[config.mk]
export PLATFORM = ihp-sg13g2
export DESIGN_NAME = mf_serial_driver
export DESIGN_NICKNAME = d
export VERILOG_FILES = /design/src/rtl/mf_pkg.sv /design/src/rtl/mfGate.sv /design/src/rtl/mf_serial_driver.sv
export SDC_FILE = /design/constraint.sdc
export NUM_CORES = 1
export LEC_CHECK = 0
export ABC_AREA = 1
export BUFFER_PORTS_ARGS = -buffer_cell sg13g2_buf_2
export CAP_MARGIN = 15
export CORE_MARGIN = 35
export CORE_UTILIZATION = 52
export CTS_CLUSTER_DIAMETER = 120
export DETAILED_ROUTE_END_ITERATION = 8
export PLACE_DENSITY_LB_ADDON = 0.08
export SYNTH_ARGS = -nofsm -noshare
export SYNTH_HDL_FRONTEND = slang
export SYNTH_SLANG_ARGS = --single-unit
[constraint.sdc]
create_clock -name clk -period 1 [get_ports clk]
set_input_delay 0.15 -clock clk [delete_from_list [all_inputs] [get_ports clk]]
set_output_delay 0.15 -clock clk [all_outputs]
set_load 0.02 [all_outputs]
[src/rtl/mf_pkg.sv]
// Shared definitions for the multifunction gate and its bit-serial driver.
// Op code constants and the driver FSM state type.
package mf_pkg;

  localparam logic [1:0] MF_OP_X  = 2'b00;
  localparam logic [1:0] MF_OP_Y0 = 2'b01;
  localparam logic [1:0] MF_OP_Y1 = 2'b10;
  localparam logic [1:0] MF_OP_NX = 2'b11;

  typedef enum logic [1:0] {
    IDLE  = 2'd0,
    SHIFT = 2'd1,
    DONE  = 2'd2
  } mf_state_e;

endpackage

[src/rtl/mfGate.sv]
// Multifunction gate bit-slice: f = x, y, y or ~x selected by {a,b}.
// Ports: x, y data bits; a, b function select; f result bit.
module mfGate
  import mf_pkg::*;
(
  input  logic x,
  input  logic y,
  input  logic a,
  input  logic b,
  output logic f
);

  always_comb begin
    f = x;
    unique case ({a, b})
      MF_OP_X:  f = x;
      MF_OP_Y0: f = y;
      MF_OP_Y1: f = y;
      MF_OP_NX: f = ~x;
      default:  f = x;
    endcase
  end

endmodule

[src/rtl/mf_serial_driver.sv]
// Bit-serial driver: accepts {x,y,op}, streams LSB-first through one mfGate,
// reassembles a W-bit result. Ports: clk, rst_n, in_valid/in_ready/in_x/in_y/
// in_op, out_valid/out_ready/out_data, busy; out_parity with MF_SERIAL_PARITY_EN.
module mf_serial_driver
  import mf_pkg::*;
#(
  parameter int W = 8
) (
  input  logic         clk,
  input  logic         rst_n,
  input  logic         in_valid,
  output logic         in_ready,
  input  logic [W-1:0] in_x,
  input  logic [W-1:0] in_y,
  input  logic [1:0]   in_op,
  output logic         out_valid,
  input  logic         out_ready,
  output logic [W-1:0] out_data,
  output logic         busy
`ifdef MF_SERIAL_PARITY_EN
  ,output logic        out_parity
`endif
);

  localparam int CW = $clog2(W);

  mf_state_e      r_state;
  mf_state_e      w_next;
  logic [W-1:0]   r_x;
  logic [W-1:0]   r_y;
  logic [W-1:0]   r_res;
  logic [1:0]     r_op;
  logic [CW-1:0]  r_cnt;
  logic           w_f;
  logic           w_last;
  logic           w_accept;
  logic [W-1:0]   w_res_nxt;

  mfGate u_gate (
    .x (r_x[0]),
    .y (r_y[0]),
    .a (r_op[1]),
    .b (r_op[0]),
    .f (w_f)
  );

  assign w_last    = (r_cnt == CW'(W - 1));
  assign w_accept  = (r_state == IDLE) && in_valid;
  // New bit enters at the MSB so the LSB-first stream lands in place.
  assign w_res_nxt = {w_f, r_res[W-1:1]};

  always_comb begin
    w_next = r_state;
    unique case (r_state)
      IDLE:    if (in_valid)  w_next = SHIFT;
      SHIFT:   if (w_last)    w_next = DONE;
      DONE:    if (out_ready) w_next = IDLE;
      default:                w_next = IDLE;
    endcase
  end

  always_ff @(posedge clk or negedge rst_n) begin
    if (!rst_n) begin
      r_state <= IDLE;
      r_x     <= '0;
      r_y     <= '0;
      r_res   <= '0;
      r_op    <= '0;
      r_cnt   <= '0;
    end else begin
      r_state <= w_next;
      if (w_accept) begin
        r_x   <= in_x;
        r_y   <= in_y;
        r_op  <= in_op;
        r_cnt <= '0;
        r_res <= '0;
      end else if (r_state == SHIFT) begin
        r_x   <= r_x >> 1;
        r_y   <= r_y >> 1;
        r_res <= w_res_nxt;
        if (!w_last) r_cnt <= r_cnt + 1'b1;
      end
    end
  end

`ifdef MF_SERIAL_PARITY_EN
  logic r_par;

  always_ff @(posedge clk or negedge rst_n) begin
    if (!rst_n) begin
      r_par <= 1'b0;
    end else if (w_accept) begin
      r_par <= 1'b0;
    end else if (r_state == SHIFT) begin
      r_par <= ^w_res_nxt;
    end
  end

  assign out_parity = r_par;
`endif

  assign in_ready  = (r_state == IDLE);
  assign out_valid = (r_state == DONE);
  assign busy      = (r_state == SHIFT) || (r_state == DONE);
  assign out_data  = r_res;

endmodule

* Word-level counts from Yosys, hierarchy flattened
Index checks and enable logic that the tools add are counted.
** Word-level totals
- Register bits after elaboration :: 31
- Bits of input ports :: 22
- Output and inout port bits :: 11
- Logic and storage cells :: 40
** Cells by class
- Add/sub/neg operators :: 1
- Equality and inequality tests :: 10
- Multiplexer cells :: 14
- Bitwise operators :: 1
- Reduce and logical (&&, ||, !) cells :: 8
** Operator list (number)
- 8-bit two-way mux :: 6
- 3-bit two-way mux :: 3
- 2-bit equality test (second input constant) :: 3
- 2-bit two-way mux :: 3
- 2-bit case mux with 3 select lines :: 1
- 2-bit by 1-bit equality test with 1-bit output (second input constant) :: 2
- 2-bit logical NOT :: 2
- 2-bit by 1-bit inequality test with 1-bit output (second input constant) :: 2
- 2-bit inequality test (second input constant) :: 2
- 3-bit by 1-bit adder with 3-bit output (second input constant) :: 1
- 3-bit equality test (second input constant) :: 1
- 1-bit case mux with 3 select lines :: 1
- 3-bit AND reduction :: 1
- 2-bit AND reduction :: 1
- 2-bit nonzero test :: 1
- 2-bit OR reduction :: 1
- 1-bit logical AND :: 1
- 1-bit logical OR :: 1
- 1-bit inverter :: 1

* Logic depth before layout (Yosys ltp)
Gate-level depths: netlist of run 1.
- Depth after elaboration :: 5
- Gate-level depth with buffers :: 7
- Mapped depth without buffers :: 7

* Modules after synthesis
From an unflattened synthesis of run 1, not the netlist that was laid out.
** Unflattened totals
- Cells, all modules :: 162
- Area, all modules :: 2565.4 µm²
** Modules (own cells, without submodules)
- mf_serial_driver :: times used 1, cells an instance 152, area an instance 2483.8 µm², seq. area each 1518.7 µm²
- mfGate :: times used 1, cells an instance 10, area an instance 81.6 µm², seq. area each 0.0 µm²

* Worst setup path after synthesis of run 1
Ideal clock, no wire load.
- Kind :: flip-flop to flip-flop
- From :: register r_state[0]
- To :: register r_op[0]
- Setup time :: 0.118 ns
- Arrival time :: 0.752 ns
- Required time :: 0.882 ns
- Setup slack :: 0.130 ns
- Stages on the path, launching flop included :: 4
- Buffers on the path :: 0
- Period minus slack after synthesis :: 0.870 ns
- Path through :: dfrbpq_1 > nor2_1 > nand2_1 > mux2_1
** Between the ends
- Cells in the longest elaborated chain, start to end :: 2
** Ends and longest elaborated chain
- start, declared :: RTL line mf_serial_driver.sv:27 : mf_state_e r_state;
- start signal, assigned :: RTL line mf_serial_driver.sv:71 : r_state <= w_next;
- 2-bit logical NOT
- named net in_ready :: RTL line mf_serial_driver.sv:12 : output logic in_ready,
- 1-bit logical AND :: RTL line mf_serial_driver.sv:48 : assign w_accept = (r_state == IDLE) && in_valid;
- end signal, assigned :: RTL line mf_serial_driver.sv:75 : r_op <= in_op;
- end, declared :: RTL line mf_serial_driver.sv:32 : logic [1:0] r_op;
The timed path passes the listed nets, and every way through them passes these cells.
A chain may end at the register's enable or synchronous reset.

* Worst setup path after layout of run 1
- From :: register r_state[1]
- To :: output port busy
** Between the ends
- Cells in the longest elaborated chain, start to end :: 2
- Elaborated cells on any way between the ends :: 3
** Ends and longest elaborated chain
- 2-bit by 1-bit equality test with 1-bit output or 2-bit equality test (tied branches) :: RTL line mf_serial_driver.sv:105 : assign busy = (r_state == SHIFT) || (r_state == DONE);
- 1-bit logical OR * :: RTL line mf_serial_driver.sv:105
- end, declared :: RTL line mf_serial_driver.sv:19 : output logic busy
Mark *: on every way between the ends. The rest lies on a longest branch, timed or not.

==> reports/qor.yml, run 1 <==
run_status:
  outcome: "finished clean"
logic_synthesis:
  ys_seq_area_frac: 0.601
  synth.distinct_cells: 19
  syn_area_per_cell_um2: 16.0
  synth_ff_type: "dfrbpq_1"
  ys_seq_elements: 31
  synthTopCellsByArea: "dfrbpq_1 60%, nand2_1 17%, nand3_1 5.7%"
  synth_top_area_frac: 0.601
  syn_area_um2: 2530
  synthTopCellsByCount: "60 x nand2_1, 31 x dfrbpq_1, 16 x inv_1, 16 x nand3_1, 12 x o21ai_1"
  yosysWarnings: 1
  yosysTopAreaCell: "dfrbpq_1"
  netlist_instances: 158
  syn_nets: 180
  yosysMostFrequentCell: "nand2_1"
sta:
  fin_crit_ns: 0.914
  worstMarginPinSlew_ns: 0.217
  fmax_mhz: 1090
  relSlewSlack: 0.913
  finalSetupTns_ns: 0
  finalSetupViolations: 0
  fanout_violations: 0
  final_max_slew_viol_count: 0
  holdWs_ns: 0.112
  hold_violations: 0
  rsz0062_at_grt: "no"
  period_share: 0.914
  finalClockSkew_ns: 0.00449
drt:
  drcViolationCount: 0
  metal4WireLength_um: 38
  routedWlPerCell_um: 22.6
  firstDrtPassIters: 4
  drt-metal2-wl_um: 2630
  vias: 1094
  drtIter0Drc: 31
  drt-total-wl_um: 4740
  route.metal3.wl_um: 2080
  drt-vias-per-instance: 5.21
  ant_nets: 0
setup_path:
  crit_family: "flip-flops"
  crit_chain: "inv_1, nor2_1, nand2b_1, buf_2"
  setup.worst_path.class: "flip-flop to output port"
  cp.required_ns: 0.85
  startpoint_type: "flip-flop"
  end_kind: "output port"
  cp_max_fo: 3
  slowest_stage: "dfrbpq_1"
  slowest_delay_ns: 0.20
  worst-path-buf-inv: 2
  cp.arrival_ns: 0.76
global_route:
  grt_first_pass_wirelength_um: 7300
  gr-total-overflow: 0
  grt_max_degree: 9
  grt_pass1_vias: 1181
  grt.total_usage: 0.0337
  grt_antenna_before_repair: 0
final_layout:
  syn_to_final_growth_pct: 20.0
  finalInstanceArea_um2: 3030
  utilization: 0.678
  fin_cells: 210
  multiInputGateArea_um2: 876
  drive_gt1_frac: 0.229
  regArea_um2: 1520
  n_fill_cell: 217
  fin_nets: 233
  antenna_cells: 0
die:
  nWellTaps: 0
  die_y_um: 140
  io_pins: 33
  start_util: 0.565
  chipWidth_um: 140
  core.rowCount: 17
  core_um2: 4470
  die_area_um2: 19500
clocking:
  cts_buffers: 9
  cts_max_path_buffers: 2
  path_clk_slew_ns: 0.04
  clock-sinks: 31
  tritoncts: "done"
  insertion_delay_ns: 0.21
  clk_root_buffer_cell: "buf_4"
  h-tree-depth: 3
job:
  cap_violations: 0
placed_design:
  routabilityCongestion: 0.494
  io_buffers: 32
  hpwl_um: 3870
  dpl_cell_area_um2: 2890
  place_inst: 200
power:
  power_leakage_nw: 107
  ir_worst_vdd_mv: 9.09
  power_density_nw_per_um2: 1480
hold_path:
  hold_class: "input pin to flip-flop"
report_power, final:
| group | internal (mW) | total, mW | switching, mW |
|---|---|---|---|
| logic | 0.505 | 1.24 | 0.731 |
| registers | 2.44 | 2.66 | 0.218 |
| clock network | 0.331 | 0.598 | 0.267 |
final timing paths:
kind | start | to | slack, ns | depth (start not counted)
worst max-delay path | r_state[1] | busy | 0.09 | 4
worst min-delay path | in_y[7] | r_y[7] | 0.11 | 3
worst max register to register | r_state[1] | r_y[1] | 0.10 | 7
worst min register to register | out_data[0] | out_data[0] | 0.29 | 2
max in group asynchronous | rst_n | out_data[7] | 0.54 | 2
min in group asynchronous | rst_n | r_x[7] | 0.16 | 1
routing by layer:
metal   track usage  part of all wire  vias to the layer above
Metal4            0            0.0080                        0
Metal2       0.0803              0.55                      462
Metal3       0.0568              0.44                        7
Metal5            0                 0                        -
Metal1            -                 -                      625
tightest hold or removal path: stages:
cell and delay [ns]:
buf_2 0.06, inv_1 0.03, o21ai_1 0.05
final cells by class:
type / instances / share of cell area
Sequential cell: 31 / 0.501
Multi-Input combinational cell: 106 / 0.289
Timing Repair Buffer: 46 / 0.133
Clock buffer: 9 / 0.0431
Inverter: 17 / 0.0323
Clock inverter: 1 / 0.00180
metrics by stage:
stage,power [mW],worst slack (ns)
after global routing,4.75,0.00394
after detailed placement,3.92,0.0495
after CTS,4.53,0.0476
final,4.49,0.0860
after floorplan,3.46,0.130
after global placement,3.87,0.117
kinds of logic (layout without fill, tap and decap cells):
family	after synthesis	in the layout	share of synthesized area
multiplexers	1	1	0.00718
XOR/XNOR	1	1	0.00575
flip-flops	31	31	0.601
AND/OR/NAND/NOR	87	87	0.272
buffers and inverters	21	73	0.0517
AO/OA/AOI/OAI	17	17	0.0625
sequential cells by signal, indices dropped and copies added, names as in the netlist:
signal and cells:
r_x 8, r_op 2, r_y 8, r_state 2
out_data 8, r_cnt 3
cell usage in the layout, fill, tap and decap left out:
master    count
inv_4         1
nand3_1      16
xor2_1        1
nand2_2       1
nand2_1      60
o21ai_1      12
nor3_1        1
inv_1        17
mux2_1        1
nor3_2        1
nor2_1        3
a21oi_1       3
buf_4        10
nor2b_1       1
a22oi_1       2
nor2_2        1
dfrbpq_1     31
buf_2        34
buf_1        11
nand2b_1      3
timing repair:
action / in CTS / in global routing
hold buffers: 0 / 0
gates resized for setup: 0 / 1
setup buffers: 0 / 0
setup endpoints to repair: 0 / 8
(Power assumes the default switching activity.)
==> run 2, diff against run 1 <==
--- a/config.mk
+++ b/config.mk
@@ -9,7 +9,7 @@
 export BUFFER_PORTS_ARGS = -buffer_cell sg13g2_buf_2
 export CAP_MARGIN = 15
 export CORE_MARGIN = 35
-export CORE_UTILIZATION = 52
+export CORE_UTILIZATION = 53
 export CTS_CLUSTER_DIAMETER = 120
 export DETAILED_ROUTE_END_ITERATION = 8
 export PLACE_DENSITY_LB_ADDON = 0.08
==> run 2 against run 1 <==
Against the previous run:
- clock-buffer cell count unchanged
- first-iteration DRC count down 3.2%
- final area down 0.54%
- sequential share of layout area up 0.39 points
- non-clock buffer count up 3
- setup slack worse by 0.020 ns
- critical path depth unchanged
- register-to-register slack about the same
- cell count up 1.4%
- worst hold slack worse by 0.013 ns
- via count up 5.9%
- clock power down 26%
- critical endpoint unchanged
- largest power group unchanged
==> reports/qor.yml, run 2 (synthesis results as in run 1) <==
drt:
  drt-vias-per-instance: 5.44  # +4.4%
  drt-total-wl_um: 5060  # +6.7%
  routedWlPerCell_um: 23.8  # +5.2%
  vias: 1158  # +5.9%
  ant_nets: 0  # unchanged
  drtIter0Drc: 30  # -3.2%
  metal4WireLength_um: 77  # +100%
  drt-metal2-wl_um: 2840  # +8.0%
  firstDrtPassIters: 4  # unchanged
  drcViolationCount: 0  # unchanged
  route.metal3.wl_um: 2150  # +3.4%
sta:
  finalSetupTns_ns: 0  # unchanged
  finalClockSkew_ns: 0.00747  # +0.00298 ns
  holdWs_ns: 0.0984  # -0.0134 ns
  fin_crit_ns: 0.934  # +0.0203 ns
  hold_violations: 0  # unchanged
  period_share: 0.934  # +0.0203
  fanout_violations: 0  # unchanged
  relSlewSlack: 0.907  # -0.00614
  finalSetupViolations: 0  # unchanged
  final_max_slew_viol_count: 0  # unchanged
  fmax_mhz: 1070  # -2.2%
  worstMarginPinSlew_ns: 0.233  # +0.0154 ns
die:
  core.rowCount: 17  # unchanged
  io_pins: 33  # unchanged
  nWellTaps: 0  # unchanged
  die_area_um2: 19300  # -0.94%
  core_um2: 4410  # -1.4%
  chipWidth_um: 139  # -0.47%
  die_y_um: 139  # -0.47%
  start_util: 0.573  # +0.00790
placed_design:
  io_buffers: 32  # unchanged
  place_inst: 200  # unchanged
  routabilityCongestion: 0.481  # -2.6%
  hpwl_um: 3980  # +2.8%
clocking:
  cts_max_path_buffers: 2  # unchanged
  clock-sinks: 31  # unchanged
  hold_buffers: 0  # unchanged
  clk_root_buffer_cell: "buf_2"
  insertion_delay_ns: 0.23  # +0.02 ns
  cts_buffers: 9  # unchanged
  tritoncts: "done"
  path_clk_slew_ns: 0.05  # about the same
  h-tree-depth: 3  # unchanged
setup_path:
  crit_cells: 4  # unchanged
  crit_chain: "nand2_2, buf_8, nand2b_1, buf_2"
  cp.arrival_ns: 0.78  # +0.02 ns
  crit_family: "flip-flops"
  worst-path-buf-inv: 2  # unchanged
  r2r_cells: 4  # -3
  cp_max_fo: 4  # +1
  slowest_delay_ns: 0.22  # +0.02 ns
  slowest_stage: "dfrbpq_2"
  end_kind: "output port"
  setup.worst_path.class: "flip-flop to output port"
  startpoint_type: "flip-flop"
  cp.required_ns: 0.85  # about the same
job:
  cap_violations: 0  # unchanged
hold_path:
  hold_path_depth: 3  # unchanged
  hold_class: "input pin to flip-flop"
power:
  finalPower_mw: 4.40  # -2.0%
  ir_worst_vdd_mv: 11.7  # +29%
  power_leakage_nw: 100  # -6.5%
  power_density_nw_per_um2: 1460  # -1.5%
global_route:
  grt_antenna_before_repair: 0  # unchanged
  grt_first_pass_wirelength_um: 7710  # +5.6%
  gr-total-overflow: 0  # unchanged
  grt_pass1_vias: 1166  # -1.3%
  grt_max_degree: 9  # unchanged
  grt.total_usage: 0.0360  # +0.00234
final_layout:
  fin_nets: 236  # +1.3%
  utilization: 0.684  # +0.00578
  drive_gt1_frac: 0.230  # +0.00148
  multiInputGateArea_um2: 876  # unchanged
  regArea_um2: 1520  # +0.24%
  final_cell_mix: "60 x nand2_1, 41 x buf_2, 29 x dfrbpq_1"
  antenna_cells: 0  # unchanged
  fin_cells: 213  # +1.4%
  n_fill_cell: 232  # +6.9%
  final_common_cell: "nand2_1"
  syn_to_final_growth_pct: 19.4
run_status:
  outcome: "finished clean"
run 2: cell count changes in the layout (fill, tap and decap cells not counted):
cell | before | now
buf_4 | 10 | 0
buf_8 | 0 | 1
dfrbpq_1 | 31 | 29
dfrbpq_2 | 0 | 2
inv_1 | 17 | 16
buf_2 | 34 | 41
buf_1 | 11 | 16
inv_2 | 0 | 1
run 2: final cells by class:
type | count | area share
Inverter | 17 | 0.0331
Clock inverter | 1 | 0.00181
Multi-Input combinational cell | 106 | 0.291
Clock buffer | 9 | 0.0271
Sequential cell | 31 | 0.505
Timing Repair Buffer | 49 | 0.143
run 2: through the flow:
stage | instance area [um^2] | worst slack (ns)
floorplan | 2530 | 0.130
global placement | 2880 | 0.163
detailed placement | 2880 | 0.124
CTS | 2980 | 0.00592
global route | 3020 | -0.0111
finish | 3020 | 0.0657
run 2: routing by layer:
layer   part of all wire  track usage  vias to the layer above
Metal1                 -            -                      632
Metal2              0.56       0.0902                      513
Metal3              0.42       0.0572                       13
Metal4             0.015            0                        0
Metal5                 0            0                        -
run 2: final timing paths:
kind	start	end	slack, ns
setup / recovery	r_state[0]	busy	0.07
hold / removal	in_x[7]	r_x[7]	0.1
setup reg to reg	r_state[1]	r_op[0]	0.09
hold reg to reg	r_y[7]	r_y[7]	0.30
max in group asynchronous	rst_n	r_x[0]	0.56
min in group asynchronous	rst_n	r_state[0]	0.14
run 2: where the power goes:
group	internal, mW	switching, mW
Clock	0.179	0.264
Combinational	0.535	0.765
Sequential	2.44	0.221
Total	3.15	1.25
run 2: tightest hold or removal path, stage by stage:
cell and delay (ns):
buf_2 0.06, inv_1 0.03, o21ai_1 0.05
run 2: timing repair:
item,in CTS,in global routing
gates resized for setup,3,3
pin swaps,0,0
setup endpoints to repair,1,1
setup buffers,0,3
==> run 3, diff against run 2 <==
--- a/config.mk
+++ b/config.mk
@@ -8,8 +8,10 @@
 export ABC_AREA = 1
 export BUFFER_PORTS_ARGS = -buffer_cell sg13g2_buf_2
 export CAP_MARGIN = 15
+export CELL_PAD_IN_SITES_DETAIL_PLACEMENT = 0
+export CELL_PAD_IN_SITES_GLOBAL_PLACEMENT = 1
 export CORE_MARGIN = 35
-export CORE_UTILIZATION = 53
+export CORE_UTILIZATION = 42
 export CTS_CLUSTER_DIAMETER = 120
 export DETAILED_ROUTE_END_ITERATION = 8
 export PLACE_DENSITY_LB_ADDON = 0.08
==> run 3 against run 2 <==
Against the previous run:
- register-to-register slack about the same
- routed wire length shrank 2.2%
- largest cell class unchanged
- final area grew 0.42%
- cell count is 1.4% lower
- sequential power about the same
- power rose by 2.0%
- critical path type is now flip-flop to flip-flop
- worst hold slack worse by 0.0061 ns
- sequential cell count unchanged
==> reports/qor.yml, run 3 (synthesis results as in run 1) <==
setup_path:
  cp_max_fo: 8  # +4
  slowest_stage: "dfrbpq_1"
  end_kind: "flip-flop"
  slowest_delay_ns: 0.21  # about the same
  r2r_setup_slack_ns: 0.09  # about the same
  cp.required_ns: 1.08  # +0.23 ns
  worst-path-buf-inv: 3  # +1
  crit_family: "buffers and inverters"
  startpoint_type: "flip-flop"
  crit_chain: "inv_1, nand2_2, inv_4, nor2_2, buf_2, nand2_1, o21ai_1"
  setup.worst_path.class: "flip-flop to flip-flop"
  cp.arrival_ns: 1.00  # +0.22 ns
global_route:
  grt_antenna_before_repair: 0  # unchanged
  grt.total_usage: 0.0326  # -0.00341
  grt_max_degree: 9  # unchanged
  grt_first_pass_wirelength_um: 7580  # -1.7%
  grt_pass1_vias: 1159  # -0.60%
  gr-total-overflow: 0  # unchanged
final_layout:
  antenna_cells: 0  # unchanged
  fin_nets: 233  # -1.3%
  final_common_cell: "nand2_1"
  syn_to_final_growth_pct: 19.9
  fin_cells: 210  # -1.4%
  drive_gt1_frac: 0.229  # -0.00148
  final_cell_mix: "60 x nand2_1, 34 x buf_2, 31 x dfrbpq_1"
die:
  start_util: 0.455  # -0.118
  nWellTaps: 0  # unchanged
  core.rowCount: 19  # +2
  die_y_um: 148  # +6.1%
  io_pins: 33  # unchanged
  die_area_um2: 21800  # +13%
  core_um2: 5550  # +26%
  chipWidth_um: 148  # +6.1%
sta:
  fmax_mhz: 1090  # +2.3%
  finalSetupTns_ns: 0  # unchanged
  finalClockSkew_ns: 0.00361  # -0.00386 ns
  fin_crit_ns: 0.913  # -0.0208 ns
  period_share: 0.913  # -0.0208
  final_max_slew_viol_count: 0  # unchanged
  fanout_violations: 0  # unchanged
  relSlewSlack: 0.909  # +0.00201
  finalSetupViolations: 0  # unchanged
  worstMarginPinSlew_ns: 0.228  # -0.00504 ns
  hold_violations: 0  # unchanged
  rsz0062_at_grt: "no"
drt:
  drt-metal2-wl_um: 2800  # -1.3%
  routedWlPerCell_um: 23.6  # -0.84%
  vias: 1107  # -4.4%
  drtIter0Drc: 21  # -30%
  firstDrtPassIters: 4  # unchanged
  drt-vias-per-instance: 5.27  # -3.0%
  drcViolationCount: 0  # unchanged
  drt-total-wl_um: 4950  # -2.2%
  metal4WireLength_um: 35  # -55%
  route.metal3.wl_um: 2120  # -1.5%
  ant_nets: 0  # unchanged
clocking:
  path_clk_slew_ns: 0.04  # about the same
  tritoncts: "done"
  clk_root_buffer_cell: "buf_4"
  cts_max_path_buffers: 2  # unchanged
  cts_buffers: 9  # unchanged
  insertion_delay_ns: 0.22  # about the same
  h-tree-depth: 3  # unchanged
  clock-sinks: 31  # unchanged
job:
  cap_violations: 0  # unchanged
placed_design:
  routabilityCongestion: 0.485  # +0.79%
  hpwl_um: 4030  # +1.3%
  place_inst: 200  # unchanged
  io_buffers: 32  # unchanged
power:
  combPwrFrac: 0.273  # -0.022
  power_leakage_nw: 170  # +70%
  p_int_mw: 3.27  # +3.7%
  power_frac_seq: 0.592  # -0.012
  power_density_nw_per_um2: 1480  # +1.5%
  ir_worst_vdd_mv: 18.7  # +60%
  sw_frac_of_total: 0.272  # -0.0121
  clockPowerShare: 0.135  # +0.034
  power_switching_mw: 1.22  # -2.4%
hold_path:
  hold_class: "input pin to flip-flop"
run_status:
  outcome: "finished clean"
## run 3: changes by cell type in the layout (fill, tap and decap cells not counted), sizes merged
| cell | change |
|---|---|
| buf | -3 |
## run 3: repair_timing
action | 4_1_cts | 5_1_grt
resized for setup | 0 | 3
endpoints found under the setup margin | 0 | 17
setup buffers | 0 | 0
hold buffers | 0 | 0
## run 3: metrics by stage
| stage | power, mW | setup slack [ns] | utilization | hold WS [ns] | instance area (um^2) |
|---|---|---|---|---|---|
| after detailed placement | 3.93 | 0.0587 | 0.520 | 0.285 | 2880 |
| after floorplan | 3.46 | 0.130 | - | 0.247 | 2530 |
| after global routing | 4.76 | 0.00210 | 0.546 | 0.0781 | 3030 |
| after CTS | 4.54 | 0.0430 | 0.544 | 0.0829 | 3020 |
| final | 4.49 | 0.0865 | 0.546 | 0.0922 | 3030 |
| after global placement | 3.89 | 0.110 | 0.520 | 0.277 | 2880 |
## run 3: worst reg2reg max path, delay by kind of cell (launching register included)
family                 cells  stage delay, ns
AOI/OAI and AO/OA          1            0.05
buffers and inverters      3            0.26
DFF                        1            0.21
and+or+nand+nor            3            0.24
## run 3: path summary, 6_finish.rpt
| path | from | end | cells after the start |
|---|---|---|---|
| worst max-delay path | r_state[1] | out_data[5] | 7 |
| worst min-delay path | in_op[1] | r_op[1] | 3 |
| worst max register to register | r_state[1] | out_data[5] | 7 |
| worst min register to register | r_x[7] | r_x[7] | 2 |
| max in group asynchronous | rst_n | out_data[2] | 2 |
| min in group asynchronous | rst_n | r_cnt[0] | 1 |
## run 3: cell type report
cell class | count | area (um^2)
flip-flops and latches | 31 | 1520
multi-input cells | 106 | 880
fillers | 329 | 2520
repair buffers | 46 | 396
clock buffers | 9 | 131
clock inverters | 1 | 5.44
inverters | 17 | 98.0
## run 3: power groups by stage
stage          registers [mW]  logic, mW  clock network [mW]
2_1_floorplan            2.69      0.764                   0
3_3_place_gp             2.67       1.23                   0
3_5_place_dp             2.68       1.25                   0
4_1_cts                  2.66       1.26               0.625
5_1_grt                  2.70       1.39               0.669
6_report                 2.66       1.23               0.604
## run 3: routing by layer
metal,global-route usage,part of all wire,vias up
Metal4,0,0.0071,0
Metal5,0,0,-
Metal1,-,-,632
Metal3,0.0509,0.43,9
Metal2,0.0829,0.57,466
